==> src/rtl/twiddle_sequencer_pkg.sv <==
// Shared constants for the 16-point SDF FFT twiddle path: default widths,
// the W16^e table for e = 0..9 and the sequencer state type.
package fft_pkg;

  localparam int WIDTH_DEF       = 16;
  localparam int FIXED_POINT_DEF = 11;

  // round(2^11 * cos(2*pi*e/16)) and round(-2^11 * sin(2*pi*e/16)), e = 0..9
  localparam logic signed [15:0] TW_RE [10] = '{
    16'sd2048, 16'sd1892, 16'sd1448, 16'sd784, 16'sd0,
    -16'sd784, -16'sd1448, -16'sd1892, -16'sd2048, -16'sd1892
  };
  localparam logic signed [15:0] TW_IM [10] = '{
    16'sd0, -16'sd784, -16'sd1448, -16'sd1892, -16'sd2048,
    -16'sd1892, -16'sd1448, -16'sd784, 16'sd0, 16'sd784
  };

  typedef enum logic {
    IDLE = 1'b0,
    RUN  = 1'b1
  } state_t;

  function automatic logic [1:0] brev2(input logic [1:0] q);
    return {q[0], q[1]};
  endfunction

endpackage

==> src/rtl/twiddle_sequencer_if.sv <==
// Sample-in / multiplier-feed bundle between the first butterfly pair and
// the complex multiplier.
interface twiddle_sequencer_if
  import fft_pkg::*;
#(
  parameter int WIDTH = WIDTH_DEF
);
  logic                    In_Valid;
  logic                    Frame_Start;
  logic signed [WIDTH-1:0] In_Re;
  logic signed [WIDTH-1:0] In_Im;
  logic                    Out_Valid;
  logic signed [WIDTH-1:0] Data_Re;
  logic signed [WIDTH-1:0] Data_Im;
  logic signed [WIDTH-1:0] Tw_Re;
  logic signed [WIDTH-1:0] Tw_Im;
  logic                    Mul_Enable;
  logic                    Frame_Done;
  logic                    Resync;

  modport master (
    output In_Valid, Frame_Start, In_Re, In_Im,
    input  Out_Valid, Data_Re, Data_Im, Tw_Re, Tw_Im, Mul_Enable, Frame_Done, Resync
  );

  modport slave (
    input  In_Valid, Frame_Start, In_Re, In_Im,
    output Out_Valid, Data_Re, Data_Im, Tw_Re, Tw_Im, Mul_Enable, Frame_Done, Resync
  );
endinterface

==> src/rtl/twiddle_rom.sv <==
// Combinational W16^e lookup; exponents outside 0..9 never occur in a
// radix-2^2 16-point frame and fall back to W16^0.
module twiddle_rom
  import fft_pkg::*;
#(
  parameter int WIDTH = WIDTH_DEF
) (
  input  logic [3:0]              e,
  output logic signed [WIDTH-1:0] tw_re,
  output logic signed [WIDTH-1:0] tw_im
);

  always_comb begin
    tw_re = WIDTH'(TW_RE[0]);
    tw_im = WIDTH'(TW_IM[0]);
    if (e < 4'd10) begin
      tw_re = WIDTH'(TW_RE[e]);
      tw_im = WIDTH'(TW_IM[e]);
    end
  end

endmodule

==> src/rtl/twiddle_sequencer.sv <==
// Frame index counter, twiddle exponent derivation and aligned output
// registers feeding the complex multiplier of the 16-point SDF FFT.
module twiddle_sequencer
  import fft_pkg::*;
#(
  parameter int WIDTH       = WIDTH_DEF,
  parameter int FIXED_POINT = FIXED_POINT_DEF
) (
  input logic                clk,
  input logic                rst,
  twiddle_sequencer_if.slave io
);

  if (FIXED_POINT != 11) begin : g_fixed_point_check
    $error("twiddle_sequencer: twiddle ROM is defined only for FIXED_POINT = 11");
  end

  state_t                  state_q, state_d;
  logic [3:0]              idx_q, idx_d;
  logic                    vld_p0, fs_p0;
  logic [3:0]              cur_idx_p0, exp_p0;
  logic signed [WIDTH-1:0] rom_re_p0, rom_im_p0;
  logic                    vld_p1, frame_done_p1, resync_p1;
  logic signed [WIDTH-1:0] data_re_p1, data_im_p1, tw_re_p1, tw_im_p1;

  assign vld_p0 = io.In_Valid;
  assign fs_p0  = io.In_Valid & io.Frame_Start;

  // A qualified Frame_Start forces the current sample to index 0.
  always_comb begin
    cur_idx_p0 = idx_q;
    if (fs_p0 || state_q == IDLE) cur_idx_p0 = 4'd0;
    exp_p0 = {2'b00, brev2(cur_idx_p0[3:2])} * {2'b00, cur_idx_p0[1:0]};
  end

  twiddle_rom #(.WIDTH(WIDTH)) u_rom (
    .e     (exp_p0),
    .tw_re (rom_re_p0),
    .tw_im (rom_im_p0)
  );

  always_ff @(posedge clk or negedge rst) begin
    if (!rst) begin
      state_q <= IDLE;
      idx_q   <= 4'd0;
    end else begin
      state_q <= state_d;
      idx_q   <= idx_d;
    end
  end

  always_comb begin
    state_d = state_q;
    idx_d   = idx_q;
    case (state_q)
      IDLE: begin
        if (vld_p0) begin
          state_d = RUN;
          idx_d   = 4'd1;
        end
      end
      RUN: begin
        if (vld_p0) idx_d = cur_idx_p0 + 4'd1;
      end
      default: state_d = IDLE;
    endcase
  end

  // p0 -> p1: data and twiddle load only on valid samples and hold otherwise.
  always_ff @(posedge clk or negedge rst) begin
    if (!rst) begin
      vld_p1        <= 1'b0;
      frame_done_p1 <= 1'b0;
      resync_p1     <= 1'b0;
      data_re_p1    <= '0;
      data_im_p1    <= '0;
      tw_re_p1      <= WIDTH'(TW_RE[0]);
      tw_im_p1      <= WIDTH'(TW_IM[0]);
    end else begin
      vld_p1        <= vld_p0;
      frame_done_p1 <= vld_p0 && (cur_idx_p0 == 4'd15);
      resync_p1     <= fs_p0 && (idx_q != 4'd0);
      if (vld_p0) begin
        data_re_p1 <= io.In_Re;
        data_im_p1 <= io.In_Im;
        tw_re_p1   <= rom_re_p0;
        tw_im_p1   <= rom_im_p0;
      end
    end
  end

  assign io.Out_Valid  = vld_p1;
  assign io.Mul_Enable = vld_p1;
  assign io.Frame_Done = frame_done_p1;
  assign io.Resync     = resync_p1;
  assign io.Data_Re    = data_re_p1;
  assign io.Data_Im    = data_im_p1;
  assign io.Tw_Re      = tw_re_p1;
  assign io.Tw_Im      = tw_im_p1;

endmodule
==> src/flat_wrapper.sv <==
// flat-port wrapper written by rule: the top's interface ports become plain ports
module twiddle_sequencer_flat import fft_pkg::*;
#(
  parameter int WIDTH       = WIDTH_DEF,
  parameter int FIXED_POINT = FIXED_POINT_DEF
)
  (clk, rst, io_In_Valid, io_Frame_Start, io_In_Re, io_In_Im, io_Out_Valid, io_Data_Re, io_Data_Im, io_Tw_Re, io_Tw_Im, io_Mul_Enable, io_Frame_Done, io_Resync);
  twiddle_sequencer_if #(.WIDTH(WIDTH)) io_i ();
  input logic clk;
  input logic rst;
  input wire logic [$bits(io_i.In_Valid)-1:0] io_In_Valid;
  input wire logic [$bits(io_i.Frame_Start)-1:0] io_Frame_Start;
  input wire logic [$bits(io_i.In_Re)-1:0] io_In_Re;
  input wire logic [$bits(io_i.In_Im)-1:0] io_In_Im;
  output wire logic [$bits(io_i.Out_Valid)-1:0] io_Out_Valid;
  output wire logic [$bits(io_i.Data_Re)-1:0] io_Data_Re;
  output wire logic [$bits(io_i.Data_Im)-1:0] io_Data_Im;
  output wire logic [$bits(io_i.Tw_Re)-1:0] io_Tw_Re;
  output wire logic [$bits(io_i.Tw_Im)-1:0] io_Tw_Im;
  output wire logic [$bits(io_i.Mul_Enable)-1:0] io_Mul_Enable;
  output wire logic [$bits(io_i.Frame_Done)-1:0] io_Frame_Done;
  output wire logic [$bits(io_i.Resync)-1:0] io_Resync;
  assign io_i.In_Valid = io_In_Valid;
  assign io_i.Frame_Start = io_Frame_Start;
  assign io_i.In_Re = io_In_Re;
  assign io_i.In_Im = io_In_Im;
  assign io_Out_Valid = io_i.Out_Valid;
  assign io_Data_Re = io_i.Data_Re;
  assign io_Data_Im = io_i.Data_Im;
  assign io_Tw_Re = io_i.Tw_Re;
  assign io_Tw_Im = io_i.Tw_Im;
  assign io_Mul_Enable = io_i.Mul_Enable;
  assign io_Frame_Done = io_i.Frame_Done;
  assign io_Resync = io_i.Resync;
  twiddle_sequencer #(.WIDTH(WIDTH), .FIXED_POINT(FIXED_POINT)) u_core (.clk(clk), .rst(rst), .io(io_i));
endmodule
==> config.mk <==
export PLATFORM = asap7
export DESIGN_NAME = twiddle_sequencer_flat
export DESIGN_NICKNAME = d
export VERILOG_FILES = /design/src/rtl/twiddle_sequencer_pkg.sv /design/src/rtl/twiddle_sequencer_if.sv /design/src/rtl/twiddle_rom.sv /design/src/rtl/twiddle_sequencer.sv /design/src/flat_wrapper.sv
export SDC_FILE = /design/constraint.sdc
export NUM_CORES = 1
export LEC_CHECK = 0
export ABC_AREA = 1
export BUFFER_PORTS_ARGS = -buffer_cell BUFx2_ASAP7_75t_R
export CAP_MARGIN = 20
export CELL_PAD_IN_SITES_DETAIL_PLACEMENT = 0
export CELL_PAD_IN_SITES_GLOBAL_PLACEMENT = 1
export CORE_MARGIN = 1.5
export CORE_UTILIZATION = 40
export CORNER = TC
export DETAILED_ROUTE_END_ITERATION = 7
export HOLD_SLACK_MARGIN = 5.0
export PLACE_DENSITY = 0.88
export SLEW_MARGIN = 30
export SYNTH_ARGS = -nofsm -noshare
export SYNTH_HDL_FRONTEND = slang
export SYNTH_SLANG_ARGS = --single-unit
==> constraint.sdc <==
# times in ps, capacitances in fF
create_clock -name clk -period 320 [get_ports clk]
set_input_delay 32 -clock clk [delete_from_list [all_inputs] [get_ports clk]]
set_output_delay 32 -clock clk [all_outputs]
set_load 1 [all_outputs]
# After elaboration in Yosys (flattened, before gate mapping)
# Memories as Yosys holds them, arrays and structs flattened.
# Cells that the tools add are included.
# W data, S select, Z words.
[totals]
memories = 2
romBits = 512
in_bits = 36
register_bits = 72
[classes]
addsub = 1
n_mul = 1
order_cmp = 2
n_mux = 12
reduce_logical = 5
bitwise = 3
eq_ne = 3
[memory_table]
columns = ["name", "depth", "width", "read_ports", "rd_clocked_by_memory_dff", "wr", "line", "text"]
rows = [
  ["(name not given)", 16, 16, 1, 0, 0, "twiddle_rom.sv:18", "tw_im = WIDTH'(TW_IM[e]);"],
  ["(name not given)", 16, 16, 1, 0, 0, "twiddle_rom.sv:17", "tw_re = WIDTH'(TW_RE[e]);"],
]
[op_table]
columns = ["cell", "n"]
rows = [
  ["$mux W16", 6],
  ["$mux W4", 3],
  ["$pmux W4 S2", 1],
  ["$ge A5 B5 Y1 const B", 1],
  ["$not A4 Y5", 1],
  ["$add A4 B1 Y4 const B", 1],
  ["$eq A4 B4 Y1 const B", 1],
  ["$lt A4 B4 Y1 const B", 1],
  ["$mul A2 B2 Y4", 1],
  ["$ne A2 B2 Y1 const B", 2],
  ["$reduce_bool A4 Y1", 1],
  ["$logic_and A1 B1 Y1", 2],
  ["$mux W1", 2],
  ["$reduce_and A2 Y1", 1],
  ["$and A1 B1 Y1", 1],
  ["$logic_or A1 B1 Y1", 1],
  ["$not A1 Y1", 1],
]

# Depth between registers and ports, before layout
# Gate-level depths: netlist of the first run.
[logic_depth]
word_depth = 9
ltp_mapped = 8
ltp_nobuf = 7

# By module
# A second synthesis of the first run with hierarchy kept.
[unflattened]
hier_cells = 378
area_unflattened_um2 = 52.124
[modules_own_cells]
columns = ["mod", "seq_area_each_um2", "area_per_inst_um2", "cells_each", "n_inst"]
rows = [
  ["twiddle_sequencer", 27.294, 46.175, 319, 1],
  ["twiddle_rom", 0.000, 5.949, 59, 1],
]

# Least setup slack after synthesis of the first run
# No wires, ideal clock.
[synth_path]
path_kind = "reg-to-reg"
from = "reg u_core.state_q"
to = "reg u_core.tw_re_p1[9], in the netlist u_core.io.Tw_Re[9]"
period_less_slack_ps = 262.7
path_slack_ps = 57.3
stages_incl_launch_ff = 7
arrival_time_ps = 242.3
setup_ps = 20.4
n_path_buf = 0
cell_sequence = "DFFASRHQNx1 -> AOI21x1 -> NAND2x2 -> OAI21x1 -> NAND2x2 -> OR2x6 -> NAND2x2"
[synth_via]
elab_chain_cells = 9
[synth_rtl]
columns = ["element", "line", "text"]
rows = [
  ["start, declared", "twiddle_sequencer.sv:18", "state_t state_q, state_d;"],
  ["start signal, assigned", "twiddle_sequencer.sv:47", "state_q <= state_d;"],
  ["$not A1 Y1 (*)", "twiddle_sequencer.sv:32", "if (fs_p0 || state_q == IDLE) cur_idx_p0 = 4'd0;"],
  ["$logic_or A1 B1 Y1 (*)", "twiddle_sequencer.sv:32", ""],
  ["$mux W4 (*)", "twiddle_sequencer.sv:32", ""],
  ["$mul A2 B2 Y4 (*)", "twiddle_sequencer.sv:33", "exp_p0 = {2'b00, brev2(cur_idx_p0[3:2])} * {2'b00, cur_idx_p0[1:0]};"],
  ["$not A4 Y5 (implied by the code)", "twiddle_rom.sv:17", ""],
  ["$mem_v2 Z16 W16", "--", ""],
  ["$mux W16 (implied by the code) (2 in series)", "twiddle_rom.sv:17", ""],
  ["$mux W16 (*)", "twiddle_rom.sv:16", "if (e < 4'd10) begin"],
  ["end signal, assigned", "twiddle_sequencer.sv:77", "tw_re_p1 <= WIDTH'(TW_RE[0]);"],
  ["end signal, assigned", "twiddle_sequencer.sv:86", "tw_re_p1 <= rom_re_p0;"],
  ["end, declared", "twiddle_sequencer.sv:24", "logic signed [WIDTH-1:0] data_re_p1, data_im_p1, tw_re_p1, tw_im_p1;"],
]
# Mark *: on every way between the ends. The rest lies on a longest branch, timed or not. The select of a mux whose other input is x is not followed.
# A chain may end at the register's enable or synchronous reset.

# Final worst setup path of the first run
# Ends and elaborated chain as after synthesis.

==> impl_metrics.env, run 1 <==
export IMPL_max_clock_freq_mhz=3800
export IMPL_synth_most_common_cell="INVx1"
export IMPL_crit_arrival_ps=304
export IMPL_p_switching_mw=0.216
export IMPL_nNetsFinal=539
export IMPL_r2r_start="u_core.state_q$_DFF_PN0_"
export IMPL_min_path_type="in -> async"
export IMPL_synth_top_flop_cell="DFFASRHQNx1"
export IMPL_fillCellCount=514
export IMPL_intPower_mw=0.391
export IMPL_yosysTopAreaCellShare_pct=54.2
export IMPL_core_area_sq_um=97.6
export IMPL_synthTopCellsByArea="DFFASRHQNx1 (54%), NOR2x1 (9.9%), AO21x1 (8.0%), INVx1 (6.9%), BUFx2 (4.7%)"
export IMPL_clockBufferDepth=2
export IMPL_grt_max_degree=54
export IMPL_drive_above_1_share_pct=40.7
export IMPL_reg2reg_slack_ps=57
export IMPL_cts_tree="built"
export IMPL_worst_slew_pin_slew_ps=186
export IMPL_cts_root_buf="BUFx2"
export IMPL_yosys_warnings=1
export IMPL_die_area_sq_um=171
export IMPL_numCtsBuffers=9
export IMPL_grt_pass1_wl_um=1370
export IMPL_drt_iter0_drc=33
export IMPL_clkSlewWorstSetupHoldPaths_ps=31
export IMPL_rows=36
export IMPL_yosysTopAreaCell="DFFASRHQNx1"
export IMPL_post_place_ws_ps=61.9
export IMPL_max_slew_margin_pct=41.9
export IMPL_cp_end_kind="flop"
export IMPL_tns_ps=0
export IMPL_r2r_cells=7
export IMPL_cts_max_level=3
export IMPL_ios=104
export IMPL_hold_viol=0
export IMPL_via_count=3074
export IMPL_utilization_pct=58.9
export IMPL_cp_required_ps=361
export IMPL_start_util_pct=41.5
export IMPL_viasPerCell=5.30
export IMPL_postCtsSetupRepairBufs=0
export IMPL_drc_errors=0
export IMPL_worstSetupStartpointType="flop"
export IMPL_antenna_cells=0
export IMPL_pwr_share_clk_pct=25.9
export IMPL_finalPower_mw=0.608
export IMPL_rsz0062_at_grt="no"
export IMPL_die_h_um=13.1
export IMPL_synth_avg_cell_area_sq_um=0.141
export IMPL_grt_overflow_total=0
export IMPL_async_flop_share_pct=100
export IMPL_max_cap_viol_count=0
export IMPL_status="complete, no violations"
export IMPL_wl_um=849
export IMPL_clk_latency_ps=61
export IMPL_p_per_area_nw_per_um2=10600
export IMPL_ys_seq_area_share_pct=54.2
export IMPL_sw_frac_of_total_pct=35.6
export IMPL_power_leakage_nw=38.1
export IMPL_grt_pass1_vias=2948
export IMPL_avgRoutedWirePerCell_um=1.46
export IMPL_setup_viol=0
export IMPL_portBuffers=99
export IMPL_setup_ws_ps=57.0
export IMPL_final_cell_area_sq_um=57.5
export IMPL_ys_top_cells_by_count="INVx1 (64), DFFASRHQNx1 (58), NOR2x1 (46)"
export IMPL_path_max_fanout=8
export IMPL_ys_ff_latch=58
export IMPL_die_x_um=13.1
export IMPL_ir_drop_v=0.00322
export IMPL_timing_rr_end="u_core.io.Tw_Re[9]$_DFFE_PN0P_"
export IMPL_synth_cells=287
export IMPL_first_pass_iters=3
export IMPL_syn_to_final_growth_pct=41.9
export IMPL_netlist_area_sq_um=40.5
export IMPL_placed_cell_area_sq_um=50.9
export IMPL_hold_worst_slack_ps=8.40
export IMPL_final_antenna_net_count=0
export IMPL_clock_skew_final_ps=5.44
export IMPL_crit_type="reg -> reg"
export IMPL_synth_cell_types=25
export IMPL_min_period_ps=263
export IMPL_dp_hpwl_um=625
export IMPL_gp_congestion=0.527
export IMPL_period_share_pct=82.2
export IMPL_dp_cells=495
export IMPL_grt_util_all_layers_pct=6.23
export IMPL_fin_cells=580
export IMPL_power_frac_comb_pct=35.2
export IMPL_drv_slew=0
export IMPL_clock_sinks=58
export IMPL_p_seq_share_pct=38.9
==> registers in the layout (all words and copies together) (netlist names) <==
signal,cells
u_core.idx_q,4
u_core.io.Data_Im,16
u_core.io.Data_Re,16
u_core.io.Frame_Done,1
u_core.io.Mul_Enable,1
u_core.io.Resync,1
u_core.io.Tw_Im,8
u_core.io.Tw_Re,10
u_core.state_q,1
==> cell usage in the layout, fill, tap and decap left out, types with 2 or more instances in the layout <==
cell	netlist	routed
INVx3	0	3
NAND2x1	8	8
BUFx2	26	176
INVx2	2	2
AOI21x1	3	3
AO22x1	2	2
BUFx8	0	2
TIEHIx1	1	58
BUFx3	0	4
NOR2x1	46	46
NAND2x2	6	6
NAND3x1	6	6
AND2x2	2	2
BUFx10	0	2
TIELOx1	1	4
OA21x2	3	3
INVx1	64	64
AO21x2	3	3
DFFASRHQNx1	58	58
OAI21x1	11	11
AO21x1	37	37
==> how the worst max path moves through the flow <==
stage,from,end,depth (start not counted)
after floorplan,u_core.state_q$_DFF_PN0_,u_core.io.Tw_Re[9]$_DFFE_PN0P_,6
after detailed placement,u_core.state_q$_DFF_PN0_,u_core.io.Tw_Re[9]$_DFFE_PN0P_,7
after CTS,u_core.state_q$_DFF_PN0_,u_core.io.Tw_Re[9]$_DFFE_PN0P_,7
after global placement,u_core.state_q$_DFF_PN0_,u_core.io.Tw_Re[9]$_DFFE_PN0P_,7
final,u_core.state_q$_DFF_PN0_,u_core.io.Tw_Re[9]$_DFFE_PN0P_,7
after global routing,u_core.state_q$_DFF_PN0_,u_core.io.Tw_Re[9]$_DFFE_PN0P_,7
==> routing by layer <==
layer	routed length, um	share of wire [%]	up-vias	track usage (%)
M1	-	-	1212	-
M2	321	38	1621	13.4
M3	403	47	174	12.2
M4	73	8.6	67	2.18
M5	49	5.8	0	2.75
M6	0	0	0	0
M7	0	0	-	0
==> worst max-delay path, cell delays in order, from the launching register on <==
cell and delay [ps]:
DFFASRHQNx1 71, AOI21x1 18, BUFx3 37, NAND2x2 16
OAI21x1 33, NAND2x2 22, OR2x6 34, NAND2x2 11
==> cell families after synthesis <==
| kind of cell | synth area share [%] |
|---|---|
| buffers and inverters | 12.2 |
| and+or+nand+nor | 18.8 |
| AOI/OAI and AO/OA | 14.5 |
| DFF | 54.2 |
| other | 0.216 |
==> what timing repair did <==
action	4_1_cts	5_1_grt
endpoints found under the hold margin	68	0
hold buffers	69	0
gates resized for setup	0	0
==> area by class of cell <==
| type | instances | area, sq um | share of cell area, % |
|---|---|---|---|
| clock buffers | 13 | 1.41 | 2.46 |
| repair buffers | 172 | 12.7 | 22.0 |
| inverters | 66 | 2.92 | 5.07 |
| well taps | 72 | 2.10 | 3.65 |
| tie cells | 62 | 2.71 | 4.71 |
| multi-input cells | 134 | 13.5 | 23.5 |
| flip-flops and latches | 58 | 22.0 | 38.2 |
| clock inverters | 3 | 0.219 | 0.380 |
==> power groups by stage <==
stage / clock [mW] / sequential [mW] / combinational, mW
floorplan: 0 / 0.238 / 0.145
global placement: 0 / 0.241 / 0.201
CTS: 0.161 / 0.237 / 0.217
detailed placement: 0 / 0.242 / 0.202
global route: 0.168 / 0.239 / 0.228
finish: 0.157 / 0.236 / 0.214
(Power assumes the default switching activity.)
==> run 2: changes to the inputs <==
--- a/config.mk
+++ b/config.mk
@@ -5,7 +5,7 @@
 export SDC_FILE = /design/constraint.sdc
 export NUM_CORES = 1
 export LEC_CHECK = 0
-export ABC_AREA = 1
+export ABC_AREA = 0
 export BUFFER_PORTS_ARGS = -buffer_cell BUFx2_ASAP7_75t_R
 export CAP_MARGIN = 20
 export CELL_PAD_IN_SITES_DETAIL_PLACEMENT = 0
@@ -15,7 +15,7 @@
 export CORNER = TC
 export DETAILED_ROUTE_END_ITERATION = 7
 export HOLD_SLACK_MARGIN = 5.0
-export PLACE_DENSITY = 0.88
+export PLACE_DENSITY = 0.89
 export SLEW_MARGIN = 30
 export SYNTH_ARGS = -nofsm -noshare
 export SYNTH_HDL_FRONTEND = slang
==> constraint.sdc (replaced) <==
# times in ps, capacitances in fF
create_clock -name clk -period 245 [get_ports clk]
set_input_delay 24.5 -clock clk [delete_from_list [all_inputs] [get_ports clk]]
set_output_delay 24.5 -clock clk [all_outputs]
set_load 1 [all_outputs]
==> run 2 against run 1 <==
Effect of this change: die area decreased by 2.4%; power increased by 35%; worst hold slack improved by 1.3 ps; via count decreased by 0.91%; critical path depth decreased by 3; utilization decreased by 2.1 points; sequential power increased by 37%; fmax increased by 13%; clock power increased by 24%; sequential share of layout area increased by 2.1 points; combinational power increased by 41%; largest cell class unchanged.
==> impl_metrics.env, run 2 <==
export IMPL_ys_top_cells_by_count="INVx1 (59), DFFASRHQNx1 (58), AO21x1 (42)"
export IMPL_final_cell_mix="BUFx2 (151), INVx1 (58), DFFASRHQNx1 (58), TIEHIx1 (58), AO21x1 (42)"
export IMPL_portBuffers=99
export IMPL_viasPerCell=5.56
export IMPL_worstSetupStartpointType="flop"
export IMPL_first_pass_iters=3
export IMPL_yosysTopAreaCell="DFFASRHQNx1"
export IMPL_multi_input_area_sq_um=12.3
export IMPL_synth_cells=279
export IMPL_grt_util_all_layers_pct=6.47
export IMPL_path_max_fanout=5
export IMPL_clkSlewWorstSetupHoldPaths_ps=32
export IMPL_grt_overflow_total=0
export IMPL_rsz0062_at_grt="no"
export IMPL_die_area_sq_um=167
export IMPL_critPathSlowestCell="DFFASRHQNx1"
export IMPL_max_cap_viol_count=0
export IMPL_avgRoutedWirePerCell_um=1.60
export IMPL_mostFrequentLayoutCell="BUFx2"
export IMPL_numCtsBuffers=9
export IMPL_netlist_area_sq_um=39.3
export IMPL_worst_slew_pin_slew_ps=82.5
export IMPL_hold_buffers=39
export IMPL_crit_arrival_ps=287
export IMPL_gp_congestion=0.533
export IMPL_ys_ff_latch=58
export IMPL_yosys_area_share_adder_pct=0
export IMPL_syn_to_final_growth_pct=39.0
export IMPL_start_util_pct=40.9
export IMPL_grt_max_degree=61
export IMPL_path_cells="OR2x2 -> AO21x1 -> OR3x1 -> OA211x2"
export IMPL_synth_comb_area_leader="compound AO/OA/AOI/OAI gates"
export IMPL_seq_area_sq_um=22.0
export IMPL_postCtsSetupRepairBufs=0
export IMPL_period_share_pct=94.8
export IMPL_clock_skew_final_ps=4.71
export IMPL_die_x_um=12.9
export IMPL_grt_pass1_wl_um=1390
export IMPL_crit_type="reg -> reg"
export IMPL_pwr_share_clk_pct=23.8
export IMPL_power_frac_comb_pct=36.8
export IMPL_wl_um=876
export IMPL_setup_viol=0
export IMPL_ir_drop_v=0.00465
export IMPL_cts_max_level=3
export IMPL_clk_latency_ps=60
export IMPL_cts_tree="built"
export IMPL_max_stage_delay_ps=79
export IMPL_p_seq_share_pct=39.4
export IMPL_yosysTopAreaCellShare_pct=56.0
export IMPL_drv_slew=0
export IMPL_rows=36
export IMPL_die_h_um=12.9
export IMPL_intPower_mw=0.536
export IMPL_ys_seq_area_share_pct=56.0
export IMPL_clock_sinks=58
export IMPL_p_per_area_nw_per_um2=15000
export IMPL_synth_top_flop_cell="DFFASRHQNx1"
export IMPL_status="complete, no violations"
export IMPL_synth_avg_cell_area_sq_um=0.141
export IMPL_min_period_ps=232
export IMPL_drc_errors=0
export IMPL_cts_root_buf="BUFx2"
export IMPL_synth_simple_area_share_pct=13.9
export IMPL_drt_iter0_drc=57
export IMPL_max_slew_margin_pct=74.2
export IMPL_antenna_cells=0
export IMPL_hold_viol=0
export IMPL_cts_resized=0
export IMPL_min_path_type="in -> async"
export IMPL_cp_end_kind="flop"
export IMPL_synth_xor_area_share_pct=0.446
export IMPL_p_switching_mw=0.283
export IMPL_cp_required_ps=300
export IMPL_synth_cell_types=27
export IMPL_drive_above_1_share_pct=45.6
export IMPL_sw_frac_of_total_pct=34.5
export IMPL_synthTopCellsByArea="DFFASRHQNx1 (56%), AO21x1 (9.4%), AND2x2 (7.4%), INVx1 (6.6%), BUFx2 (5.0%)"
export IMPL_critPathBufInv=0
export IMPL_grt_pass1_vias=2787
export IMPL_via_count=3046
export IMPL_hold_worst_slack_ps=9.71
export IMPL_core_area_sq_um=96.1
export IMPL_power_leakage_nw=36.0
export IMPL_yosys_warnings=1
export IMPL_clockBufferDepth=2
export IMPL_synth_most_common_cell="INVx1"
export IMPL_tns_ps=0
export IMPL_max_clock_freq_mhz=4300
export IMPL_async_flop_share_pct=100
export IMPL_ios=104
export IMPL_dp_hpwl_um=659
export IMPL_final_antenna_net_count=0
export IMPL_nNetsFinal=507
export IMPL_path_delay_family="flip-flops"
export IMPL_synth_compound_area_share_pct=17.0
export IMPL_fillCellCount=522
-- run 2: per-layer routing --
metal  routed length [um]  up-vias  global-route usage (%)
M2                    332     1621                    14.7
M5                     47        0                    2.95
M7                      0        -                       0
M3                    410      198                    11.9
M4                     87       65                    2.37
M6                      0        0                       0
M1                      -     1162                       -
-- run 2: cells by family (layout without fill, tap and decap cells) --
| group | Yosys count | in the layout |
|---|---|---|
| buf+inv | 89 | 226 |
| compound gates | 67 | 67 |
| simple gates | 62 | 62 |
| flops | 58 | 58 |
| other cells | 2 | 62 |
| xor+xnor | 1 | 1 |
-- run 2: final cells by class --
| type | count | share of cell area, % |
|---|---|---|
| Sequential cell | 58 | 40.3 |
| Multi-Input combinational cell | 130 | 22.6 |
| Timing Repair Buffer | 151 | 20.8 |
| Tie cell | 62 | 4.97 |
| Inverter | 59 | 4.75 |
| Tap cell | 72 | 3.85 |
| Clock buffer | 13 | 2.40 |
| Clock inverter | 3 | 0.427 |
-- run 2: worst register-to-register path, stage delays in order (launching register included) --
cell         delay (ps)
DFFASRHQNx1          79
OR2x2                37
AO21x1               33
OR3x1                38
OA211x2              40
-- run 2: worst paths after layout --
path / slack [ps] / end / cells after the start / startpoint
setup reg to reg: 13 / u_core.io.Tw_Re[11]$_DFFE_PN1P_ / 4 / u_core.idx_q[3]$_DFFE_PN0P_
hold reg to reg: 55 / u_core.io.Tw_Re[9]$_DFFE_PN0P_ / 1 / u_core.io.Tw_Re[9]$_DFFE_PN0P_
max in group asynchronous: 165 / u_core.io.Tw_Re[11]$_DFFE_PN1P_ / 4 / rst
hold / removal: 10 / u_core.io.Data_Im[15]$_DFFE_PN0P_ / 4 / rst
setup / recovery: 13 / u_core.io.Tw_Re[11]$_DFFE_PN1P_ / 4 / u_core.idx_q[3]$_DFFE_PN0P_
min in group clk: 10 / u_core.io.Data_Re[15]$_DFFE_PN0P_ / 4 / io_In_Re[15]
-- run 2: power by group through the flow --
stage / sequential, mW / combinational [mW] / clock (mW)
detailed placement: 0.330 / 0.292 / 0
CTS: 0.323 / 0.304 / 0.200
floorplan: 0.322 / 0.210 / 0
finish: 0.323 / 0.301 / 0.195
global placement: 0.329 / 0.291 / 0
global route: 0.325 / 0.320 / 0.209
-- run 2: stage by stage --
step / instance area, sq um / power, mW / cells / worst slack, ps / utilization, %
2_1_floorplan: 41.9 / 0.532 / 339 / 7.87 / -
3_3_place_gp: 50.0 / 0.621 / 490 / 18.6 / 52.0
3_5_place_dp: 50.0 / 0.622 / 490 / 15.4 / 52.0
4_1_cts: 54.4 / 0.826 / 545 / 14.6 / 56.6
5_1_grt: 54.6 / 0.854 / 548 / 8.13 / 56.8
6_report: 54.6 / 0.819 / 548 / 12.6 / 56.8
